`src/rtl/shift_add_multiplier_if.sv`:
```
// Start/done handshake and operand/product bus for the shift-and-add multiplier.
// master drives the request side; slave is the multiplier.
interface shift_add_multiplier_if;
   logic        iStart;
   logic [7:0]  iData_a;
   logic [7:0]  iData_b;
   logic        oBusy;
   logic        oDone;
   logic [15:0] oProduct;

   modport master (output iStart, iData_a, iData_b, input oBusy, oDone, oProduct);
   modport slave  (input iStart, iData_a, iData_b, output oBusy, oDone, oProduct);
endinterface

```
`src/rtl/shift_add_multiplier.sv`:
```
// Sequential 8x8 unsigned shift-and-add multiplier built around the 8-bit ripple-carry Adder.
// Optional early exit when no multiplier bits remain: define MUL_EARLY_EXIT_EN.
//
// state  | meaning
// IDLE   | waiting for iStart, operands captured on accept
// CALC   | one add/shift step per cycle, oBusy high
// DONE   | oDone pulse, oProduct just updated
module shift_add_multiplier (
   input logic                    iClk,
   input logic                    iRst_n,
   shift_add_multiplier_if.slave  bus
);
   localparam logic [1:0] S_IDLE = 2'd0;
   localparam logic [1:0] S_CALC = 2'd1;
   localparam logic [1:0] S_DONE = 2'd2;

   logic [1:0]  state;
   logic [7:0]  a_reg;
   logic [7:0]  acc;
   logic [7:0]  q;
   logic [3:0]  cnt;
   logic [15:0] product;
   logic [7:0]  sum;
   logic        sum_c;
   logic [15:0] r_next;

   Adder u_adder (
      .iData_a (acc),
      .iData_b (a_reg),
      .iC      (1'b0),
      .oData   (sum),
      .oData_C (sum_c)
   );

   // The adder carry lands in bit 15 after the shift; dropping it breaks 255*255.
   always_comb begin
      r_next = {1'b0, acc, q[7:1]};
      if (q[0]) r_next = {sum_c, sum, q[7:1]};
   end

`ifdef MUL_EARLY_EXIT_EN
   logic [7:0]  m;
   logic [15:0] r_early;
   // With no multiplier bits left, R already holds product << (8 - cnt).
   assign r_early = {acc, q} >> (4'd8 - cnt);
`endif

   always_ff @(posedge iClk) begin
      if (!iRst_n) begin
         state   <= S_IDLE;
         a_reg   <= 8'h00;
         acc     <= 8'h00;
         q       <= 8'h00;
         cnt     <= 4'h0;
         product <= 16'h0000;
`ifdef MUL_EARLY_EXIT_EN
         m       <= 8'h00;
`endif
      end else begin
         case (state)
            S_IDLE: begin
               if (bus.iStart) begin
                  a_reg <= bus.iData_a;
                  acc   <= 8'h00;
                  q     <= bus.iData_b;
                  cnt   <= 4'h0;
`ifdef MUL_EARLY_EXIT_EN
                  m     <= bus.iData_b;
`endif
                  state <= S_CALC;
               end
            end
            S_CALC: begin
`ifdef MUL_EARLY_EXIT_EN
               if (m == 8'h00) begin
                  product <= r_early;
                  state   <= S_DONE;
               end else begin
                  m <= m >> 1;
`else
               begin
`endif
                  {acc, q} <= r_next;
                  cnt      <= cnt + 4'd1;
                  if (cnt == 4'd7) begin
                     product <= r_next;
                     state   <= S_DONE;
                  end
               end
            end
            S_DONE:  state <= S_IDLE;
            default: state <= S_IDLE;
         endcase
      end
   end

   assign bus.oBusy    = (state == S_CALC);
   assign bus.oDone    = (state == S_DONE);
   assign bus.oProduct = product;
endmodule

module Adder (
   input  logic [7:0] iData_a,
   input  logic [7:0] iData_b,
   input  logic       iC,
   output logic [7:0] oData,
   output logic       oData_C
);
   logic [8:0] c;

   assign c[0] = iC;
   for (genvar i = 0; i < 8; i++) begin : g_fa
      FA u_fa (
         .iA (iData_a[i]),
         .iB (iData_b[i]),
         .iC (c[i]),
         .oS (oData[i]),
         .oC (c[i+1])
      );
   end
   assign oData_C = c[8];
endmodule

module FA (
   input  logic iA,
   input  logic iB,
   input  logic iC,
   output logic oS,
   output logic oC
);
   assign oS = iA ^ iB ^ iC;
   assign oC = (iA & iB) | (iC & (iA ^ iB));
endmodule
```
`src/flat_wrapper.sv`:
```
// flat-port wrapper written by rule: the top's interface ports become plain ports
module shift_add_multiplier_flat 
  (iClk, iRst_n, bus_iStart, bus_iData_a, bus_iData_b, bus_oBusy, bus_oDone, bus_oProduct);
  shift_add_multiplier_if bus_i ();
  input logic iClk;
  input logic iRst_n;
  input wire logic [$bits(bus_i.iStart)-1:0] bus_iStart;
  input wire logic [$bits(bus_i.iData_a)-1:0] bus_iData_a;
  input wire logic [$bits(bus_i.iData_b)-1:0] bus_iData_b;
  output wire logic [$bits(bus_i.oBusy)-1:0] bus_oBusy;
  output wire logic [$bits(bus_i.oDone)-1:0] bus_oDone;
  output wire logic [$bits(bus_i.oProduct)-1:0] bus_oProduct;
  assign bus_i.iStart = bus_iStart;
  assign bus_i.iData_a = bus_iData_a;
  assign bus_i.iData_b = bus_iData_b;
  assign bus_oBusy = bus_i.oBusy;
  assign bus_oDone = bus_i.oDone;
  assign bus_oProduct = bus_i.oProduct;
  shift_add_multiplier u_core (.iClk(iClk), .iRst_n(iRst_n), .bus(bus_i));
endmodule
```
`config.mk`:
```
export PLATFORM = asap7
export DESIGN_NAME = shift_add_multiplier_flat
export DESIGN_NICKNAME = d
export VERILOG_FILES = /design/src/rtl/shift_add_multiplier_if.sv /design/src/rtl/shift_add_multiplier.sv /design/src/flat_wrapper.sv
export SDC_FILE = /design/constraint.sdc
export NUM_CORES = 1
export LEC_CHECK = 0
export BUFFER_PORTS_ARGS = -buffer_cell BUFx2_ASAP7_75t_R
export CAP_MARGIN = 25
export CORE_UTILIZATION = 54
export CORNER = WC
export CTS_BUF_LIST = BUFx8_ASAP7_75t_R
export DETAILED_ROUTE_END_ITERATION = 7
export PLACE_DENSITY = 0.81
export SLEW_MARGIN = 0
export SYNTH_ARGS = -nofsm -noshare
export SYNTH_HDL_FRONTEND = slang
export SYNTH_SLANG_ARGS = --single-unit
```
`constraint.sdc`:
```
# times in ps, capacitances in fF
create_clock -name iClk -period 640 [get_ports iClk]
set_input_delay 96 -clock iClk [delete_from_list [all_inputs] [get_ports iClk]]
set_output_delay 96 -clock iClk [all_outputs]
set_load 1 [all_outputs]
```
==> flow_summary.toml, run 1 <==
[status]
status = "finished with violations"
violations = "negative setup slack"

[clock_tree]
clockBufferDepth = 2
clk_latency_ps = 68
cts.sinks = 46
postCtsHoldBufs = 0
clk_pin_slew_ps = 25
cts_tree = "done"
clock_tree.root_cell = "BUFx8"
cts_max_level = 2
cts_buffers = 5

[routing]
drt_iter0_drc = 45
wl_per_cell_um = 1.50
vias_per_cell = 6.26
drc = 0
dr.pass1.iters = 2
ant_nets = 0
dr_total_vias = 2227
wirelength_um = 535

[timing]
setup_slack_ps = -25.0
tns_ps = -47.7
fin_crit_ps = 665
hold_viol = 0
period_share = 1.04
rsz0062_at_grt = "true"
worst_pin_slew_ps = 274
final-setup-viol-count = 2
slew_viol_final = 0
slew_headroom = 0.145
skew_ps = 3.47
fmax_mhz = 1500

[yosys]
syn-instance-count = 290
mappedNetlistArea_um2 = 35.3
synthFlopType = "DFFHQNx1"
synth_seq_area_share = 0.380
async_flop_share = 0
yosys.cell_types.count = 24
synth_common_cells = "54 x INVx1, 46 x DFFHQNx1, 35 x BUFx2, 29 x OA211x2, 23 x NAND2x1"
netlist.area_leader.share = 0.380
synth.area.top_cells = "DFFHQNx1 38%, OA211x2 9.6%, BUFx2 7.2%"
syn_area_per_cell_um2 = 0.122
synth-seq-cells = 46
yosys_warnings = 1
yosysTopAreaCell = "DFFHQNx1"
synth.most_common_cell = "INVx1"
synth_nets = 316

[floorplanning]
initial_core_util = 0.560
die_h_um = 10.1
pin_count = 37
die_area_um2 = 102
core_region_area_um2 = 63.0
die_w_um = 10.1
rows = 29

[setup_path]
cp.required_ps = 683
max_stage_delay_ps = 88
path_class = "reg2reg"
crit_chain = "NOR2x1 > FAx1 > INVx1 > FAx1 > INVx1 > FAx1 > INVx1 > FAx1 > INVx1 > FAx1 > INVx1 > FAx1 > INVx1 > FAx1 > AO21x1 > BUFx3 > AOI211x1"
worstPathMaxFanout = 2
arrival_ps = 708
cp_slowest_cell = "DFFHQNx1"
crit_family = "adder cells"
crit_top_cell = "FAx1"
crit_path_end_kind = "flip-flop"
path_buf_inv = 7
start_kind = "flip-flop"

[worst_hold_path]
hold_class = "in2reg"

[grt]
grt_overflow = 0
grt_first_pass_wirelength_um = 890
grt_pass1_vias = 1985
track_usage = 0.0683
grt_max_degree = 44

[place]
preCtsSetupSlack_ps = -17.6
dp_hpwl_um = 375
placed_cell_area_um2 = 36.0
dpl.cell_count = 346
place_congestion = 0.558
portBuffers = 36

[finish]
diodes = 0
finalInstanceArea_um2 = 37.3
nets = 323
syn2layout_area_growth_pct = 5.71
final.fill_count = 344
finalNonFillerCells = 356
largest_reg_flops = 16
final_layout_size_suffix_gt1_frac = 0.406

[power]
peakVddDrop_v = 0.00110
power_density_nw_per_um2 = 3740
cellLeakagePower_nw = 474
p_total_mw = 0.140

[flow_run]
drv_cap = 0
[power breakdown]
group / leakage, nW / switching, mW / internal, mW
logic: 332 / 0.00966 / 0.00991
clock network: 20.9 / 0.0215 / 0.0255
registers: 121 / 0.00211 / 0.0703
[path summary, 6_finish.rpt]
path / startpoint / endpoint / slack [ps] / cells after the start
worst min register to register: u_core.bus.oProduct[15] / u_core.bus.oProduct[15] / 102 / 2
worst min-delay path: bus_iData_a[2] / u_core.a_reg[2] / 76 / 2
worst max register to register: u_core.a_reg[0] / u_core.bus.oProduct[14] / -25 / 17
worst max-delay path: u_core.a_reg[0] / u_core.bus.oProduct[14] / -25 / 17
[final cells by class]
cell class | instances | area, µm² | area share
flip-flops and latches | 46 | 13.4 | 0.360
clock inverters | 2 | 0.102 | 0.00274
clock buffers | 6 | 1.05 | 0.0282
well taps | 58 | 1.69 | 0.0454
repair buffers | 45 | 3.30 | 0.0884
multi-input cells | 144 | 15.3 | 0.410
inverters | 55 | 2.43 | 0.0653
[layout by cell type, fill, tap and decap left out, types with 5 or more instances in the layout]
master    instances
AND2x2           22
OA211x2          29
DFFHQNx1         46
BUFx8             6
INVx1            55
AO32x1            6
AO21x1           13
OA21x2            7
BUFx2            44
AND3x1           10
FAx1              7
NAND2x1          23
OR2x2             7
AOI21x1           5
[kinds of logic (layout without fill, tap and decap cells)]
family | Yosys count | count (layout) | share of synthesized area
DFF | 46 | 46 | 0.380
buffers and inverters | 100 | 108 | 0.186
and+or+nand+nor | 70 | 70 | 0.176
adders and majority gates | 7 | 7 | 0.0405
xor gates and xnor gates | 1 | 1 | 0.00455
AOI/OAI and AO/OA | 66 | 66 | 0.212
[per-stage QoR]
step | util | hold WS, ps
floorplan | - | 97.9
global placement | 0.571 | 102
detailed placement | 0.571 | 102
CTS | 0.590 | 75.6
global route | 0.592 | 74.3
finish | 0.592 | 76.3
[layer usage]
metal | wire (µm) | global-route usage
M6 | 0 | 0
M4 | 63 | 0.0280
M5 | 19 | 0.0220
M3 | 239 | 0.124
M2 | 212 | 0.162
M7 | 0 | 0
[repair_timing]
action                                  4_1_cts  5_1_grt
resized for setup                             1        0
endpoints found under the setup margin        2        3
setup buffers                                 1        1
Power figures use the tool's default switching activity.
==> run 2: changes to the inputs <==
- SKIP_LAST_GASP: not set -> 1
==> run 2 against run 1 <==
Non-clock buffer count stayed put. The flow still finishes with violations (negative setup slack). Clock power hardly changed. Maximum frequency is 0.32% lower. Combinational power hardly changed.
==> flow_summary.toml, run 2 (synthesis results as in run 1) <==
[floorplanning]
core_region_area_um2 = 63.0
initial_core_util = 0.560
die_area_um2 = 102
die_h_um = 10.1
pin_count = 37
die_w_um = 10.1
rows = 29

[power]
p_total_mw = 0.139
cellLeakagePower_nw = 474
peakVddDrop_v = 0.00110
power_density_nw_per_um2 = 3740

[setup_path]
arrival_ps = 710
r2r-end = "u_core.bus.oProduct[14]"
path_buf_inv = 7
crit_family = "adder cells"
reg2reg_from = "u_core.a_reg[0]"
r2r_slack_ps = -27
critPathLaunch = "u_core.a_reg[0]"
crit_chain = "NOR2x1 > FAx1 > INVx1 > FAx1 > INVx1 > FAx1 > INVx1 > FAx1 > INVx1 > FAx1 > INVx1 > FAx1 > INVx1 > FAx1 > AO21x1 > BUFx2 > AOI211x1"
worstPathMaxFanout = 2
cp.required_ps = 683
cp_slowest_cell = "DFFHQNx1"
crit_top_cell = "FAx1"
path_class = "reg2reg"
start_kind = "flip-flop"
r2r_cells = 17
max_stage_delay_ps = 88
crit_path_end_kind = "flip-flop"

[clock_tree]
clockBufferDepth = 2
cts_tree = "done"
cts.sinks = 46
clk_latency_ps = 68
cts_max_level = 2
clk_pin_slew_ps = 25
cts-resized-gates = 0
cts_buffers = 5
clock_tree.root_cell = "BUFx8"
postCtsHoldBufs = 0

[finish]
largest_reg_flops = 16
final_layout_size_suffix_gt1_frac = 0.406
diodes = 0
syn2layout_area_growth_pct = 5.67
layout_common_cells = "55 x INVx1, 46 x DFFHQNx1, 45 x BUFx2"
finalInstanceArea_um2 = 37.3
nets = 323
mostFrequentLayoutCell = "INVx1"
final.fill_count = 345
finalNonFillerCells = 356
fin_util = 0.591

[routing]
drt_iter0_drc = 45
wirelength_um = 535
dr_total_vias = 2228
drt-m2-wl_um = 212
wl_m3_um = 239
ant_nets = 0
wl_m4_um = 63
drc = 0
dr.pass1.iters = 2
wl_per_cell_um = 1.50
highest_layer = "M5"
vias_per_cell = 6.26

[timing]
setup_slack_ps = -27.1
fmax_mhz = 1500
rsz0062_at_grt = "true"
fin_crit_ps = 667
period_share = 1.04
whs_ps = 76.3
slew_viol_final = 0
slew_headroom = 0.145
final-setup-viol-count = 2
hold_viol = 0
skew_ps = 3.45
worst_pin_slew_ps = 274

[status]
violations = "negative setup slack"
status = "finished with violations"

[worst_hold_path]
hold_class = "in2reg"
hold_end = "u_core.a_reg[2]"
hold_path_depth = 2
min_from = "bus_iData_a[2]"

[place]
portBuffers = 36
placed_cell_area_um2 = 36.0
place_congestion = 0.558
dp_hpwl_um = 375
dpl.cell_count = 346

[grt]
track_usage = 0.0683
grt_overflow = 0
grt_max_degree = 44
grt_first_pass_wirelength_um = 890
grt_pass1_vias = 1985

[flow_run]
drv_cap = 0
run 2: worst max path at each step:
stage	endpoint	cells past startpoint
finish	u_core.bus.oProduct[14]	17
global route	u_core.bus.oProduct[14]	17
CTS	u_core.bus.oProduct[14]	17
detailed placement	u_core.acc[6]	17
global placement	u_core.acc[6]	17
floorplan	u_core.acc[6]	17
run 2: metal layers:
metal | vias up | track usage
M4 | 22 | 0.0280
M6 | 0 | 0
M3 | 139 | 0.124
M7 | - | 0
M5 | 0 | 0.0220
M1 | 898 | -
M2 | 1169 | 0.162
run 2: cell type report:
| type | count | area, µm² | share of cell area |
|---|---|---|---|
| Clock buffer | 6 | 1.05 | 0.0282 |
| Clock inverter | 2 | 0.102 | 0.00274 |
| Inverter | 55 | 2.43 | 0.0654 |
| Multi-Input combinational cell | 144 | 15.3 | 0.410 |
| Sequential cell | 46 | 13.4 | 0.360 |
| Tap cell | 58 | 1.69 | 0.0454 |
| Timing Repair Buffer | 45 | 3.28 | 0.0881 |
run 2: timing repair:
| action | 4_1_cts | 5_1_grt |
|---|---|---|
| setup endpoints to repair | 2 | 3 |
| setup buffers | 1 | 1 |
| pin swaps | 0 | 0 |
| gates cloned | 0 | 0 |
run 2: through the flow:
stage          setup TNS, ps  setup slack [ps]
2_1_floorplan          -8.71             -8.71
3_3_place_gp           -8.32             -5.42
3_5_place_dp           -34.7             -17.6
4_1_cts                -36.6             -20.5
5_1_grt                 -127             -62.5
6_report               -49.2             -27.1
run 2: power breakdown:
part	internal, mW	leakage (nW)	switching [mW]	total, mW
combinational	0.00986	331	0.00965	0.0198
clock	0.0255	20.9	0.0216	0.0470
sequential	0.0703	121	0.00211	0.0726
total	0.106	474	0.0333	0.139
==> run 3: changes to the inputs <==
- SYNTH_HIERARCHICAL: not set -> 1
- SYNTH_MINIMUM_KEEP_SIZE: not set -> 0
==> run 3 against run 2 <==
The flow still finishes with violations (negative setup slack). Final cell count rose by 5.3%. Utilization fell by 0.34 points. Setup slack got worse by 140 ps. Largest power group unchanged. Critical path type unchanged. First-iteration DRC count fell by 47%. Sequential cell count did not move. Critical path depth rose by 3.
==> flow_summary.toml, run 3 <==
[setup_path]
path_class = "reg2reg"
crit_cells = 20
path_buf_inv = 9
crit_path_end = "u_core/bus.oProduct[14]"
worstPathMaxFanout = 2
reg2reg_from = "u_core/a_reg[0]"
r2r_slack_ps = -164
max_stage_delay_ps = 82
cp_slowest_cell = "DFFHQNx1"
crit_family = "adder cells"
r2r_cells = 20
start_kind = "flip-flop"
crit_path_end_kind = "flip-flop"
r2r-end = "u_core/bus.oProduct[14]"
critPathLaunch = "u_core/a_reg[0]"
cp.required_ps = 702
arrival_ps = 867
crit_chain = "INVx1 > FAx1 > INVx3 > FAx1 > INVx3 > FAx1 > INVx3 > FAx1 > INVx3 > FAx1 > INVx3 > FAx1 > INVx3 > FAx1 > INVx3 > FAx1 > INVx3 > AND2x4 > OR3x1 > OA211x2"

[place]
dpl.cell_count = 364
dp_hpwl_um = 390
portBuffers = 36
place_congestion = 0.496

[timing]
final-setup-viol-count = 8
slew_headroom = 0.129
period_share = 1.26
tns_ps = -669
fmax_mhz = 1240
setup_slack_ps = -164
fin_crit_ps = 804
rsz0062_at_grt = "true"
skew_ps = 3.65
slew_viol_final = 0
worst_pin_slew_ps = 279
hold_viol = 0

[power]
cellLeakagePower_nw = 539
p_seq_frac = 0.521
power_density_nw_per_um2 = 3560
pwr-share-comb = 0.141
switching_share = 0.235
netSwitchingPower_mw = 0.0325
p_total_mw = 0.138
peakVddDrop_v = 0.00136
internal_power_mw = 0.105
power.clock.fraction = 0.338

[finish]
nets = 341
register_area_um2 = 13.4
final_layout_size_suffix_gt1_frac = 0.517
fin_util = 0.588
largest_reg_flops = 16
multiInputGateArea_um2 = 16.1
finalNonFillerCells = 375
mostFrequentLayoutCell = "DFFHQNx1"
layout_common_cells = "46 x DFFHQNx1, 44 x INVx1, 43 x BUFx2"
final.fill_count = 368
syn2layout_area_growth_pct = 7.29
diodes = 0

[yosys]
synth_nets = 331
synth-seq-cells = 46
yosys.cell_types.count = 26
synth_common_cells = "46 x DFFHQNx1, 44 x INVx1, 35 x AND2x2, 31 x OA21x2, 30 x BUFx2"
yosysTopAreaCell = "DFFHQNx1"
synth_seq_area_share = 0.371
netlist.area_leader.share = 0.371
syn-instance-count = 304
async_flop_share = 0
mappedNetlistArea_um2 = 36.2
synthFlopType = "DFFHQNx1"
yosys_warnings = 42
syn_area_per_cell_um2 = 0.119
synth.most_common_cell = "DFFHQNx1"
synth.area.top_cells = "DFFHQNx1 37%, OA21x2 8.7%, AND2x2 8.5%"

[routing]
wl_per_cell_um = 1.47
wl_m3_um = 254
ant_nets = 0
drt-m2-wl_um = 229
drc = 0
dr_total_vias = 2254
highest_layer = "M5"
drt_iter0_drc = 24
vias_per_cell = 6.01
wl_m4_um = 40
dr.pass1.iters = 3
wirelength_um = 552

[grt]
grt_overflow = 0
grt_max_degree = 50
track_usage = 0.0694
grt_pass1_vias = 2165
grt_first_pass_wirelength_um = 922

[clock_tree]
clock_tree.root_cell = "BUFx8"
clk_latency_ps = 69
cts_tree = "done"
clockBufferDepth = 2
postCtsHoldBufs = 0
cts.sinks = 46
cts_buffers = 5
cts_max_level = 2
clk_pin_slew_ps = 24

[floorplanning]
pin_count = 37
rows = 30
initial_core_util = 0.548
die_area_um2 = 104
die_h_um = 10.2
die_w_um = 10.2
core_region_area_um2 = 66.0

[status]
violations = "negative setup slack"
status = "finished with violations"

[worst_hold_path]
hold_class = "in2reg"

[flow_run]
drv_cap = 0
-- run 3: how the worst min path moves through the flow --
stage	startpoint	end	cells past startpoint
finish	bus_iData_a[4]	u_core/a_reg[4]	2
global route	bus_iData_a[4]	u_core/a_reg[4]	2
CTS	bus_iData_a[4]	u_core/a_reg[4]	2
detailed placement	u_core/bus.oProduct[0]	u_core/bus.oProduct[0]	2
global placement	u_core/bus.oProduct[15]	u_core/bus.oProduct[15]	3
floorplan	u_core/bus.oProduct[15]	u_core/bus.oProduct[15]	3
-- run 3: final cells by class --
type	instances	area share
inverters	63	0.0845
well taps	60	0.0451
flip-flops and latches	46	0.345
clock inverters	2	0.00263
tie cells	1	0.00113
clock buffers	6	0.0270
multi-input cells	154	0.413
repair buffers	43	0.0807
-- run 3: cells by family (layout without fill, tap and decap cells) --
kind of cell,Yosys count,count (layout),synth area share
compound gates,73,73,0.216
flops,46,46,0.371
fa+ha+maj,8,8,0.0451
simple gates,73,73,0.181
other cells,1,1,0.00121
buf+inv,103,114,0.186
-- run 3: routing by layer --
metal,track usage,vias up
M1,-,938
M2,0.159,1193
M3,0.133,98
M4,0.0214,25
M5,0.0269,0
M6,0,0
M7,0,-
-- run 3: through the flow --
stage | worst slack (ps) | hold slack (ps) | area, µm²
floorplan | -171 | 116 | 36.2
global placement | -153 | 113 | 37.4
detailed placement | -167 | 114 | 37.4
CTS | -166 | 76.4 | 38.8
global route | -186 | 75.5 | 38.8
finish | -164 | 77.5 | 38.8
-- run 3: power by group through the flow --
| stage | clock (mW) | sequential (mW) | combinational (mW) |
|---|---|---|---|
| floorplan | 0 | 0.0741 | 0.0177 |
| global placement | 0 | 0.0743 | 0.0190 |
| detailed placement | 0 | 0.0743 | 0.0192 |
| CTS | 0.0473 | 0.0720 | 0.0194 |
| global route | 0.0493 | 0.0722 | 0.0206 |
| finish | 0.0467 | 0.0720 | 0.0195 |
-- run 3: timing repair --
| item | in CTS | in global routing |
|---|---|---|
| resized for setup | 1 | 0 |
| setup buffers | 2 | 1 |
| endpoints found under the hold margin | 0 | 0 |
| setup endpoints to repair | 8 | 9 |
| pin swaps | 3 | 1 |
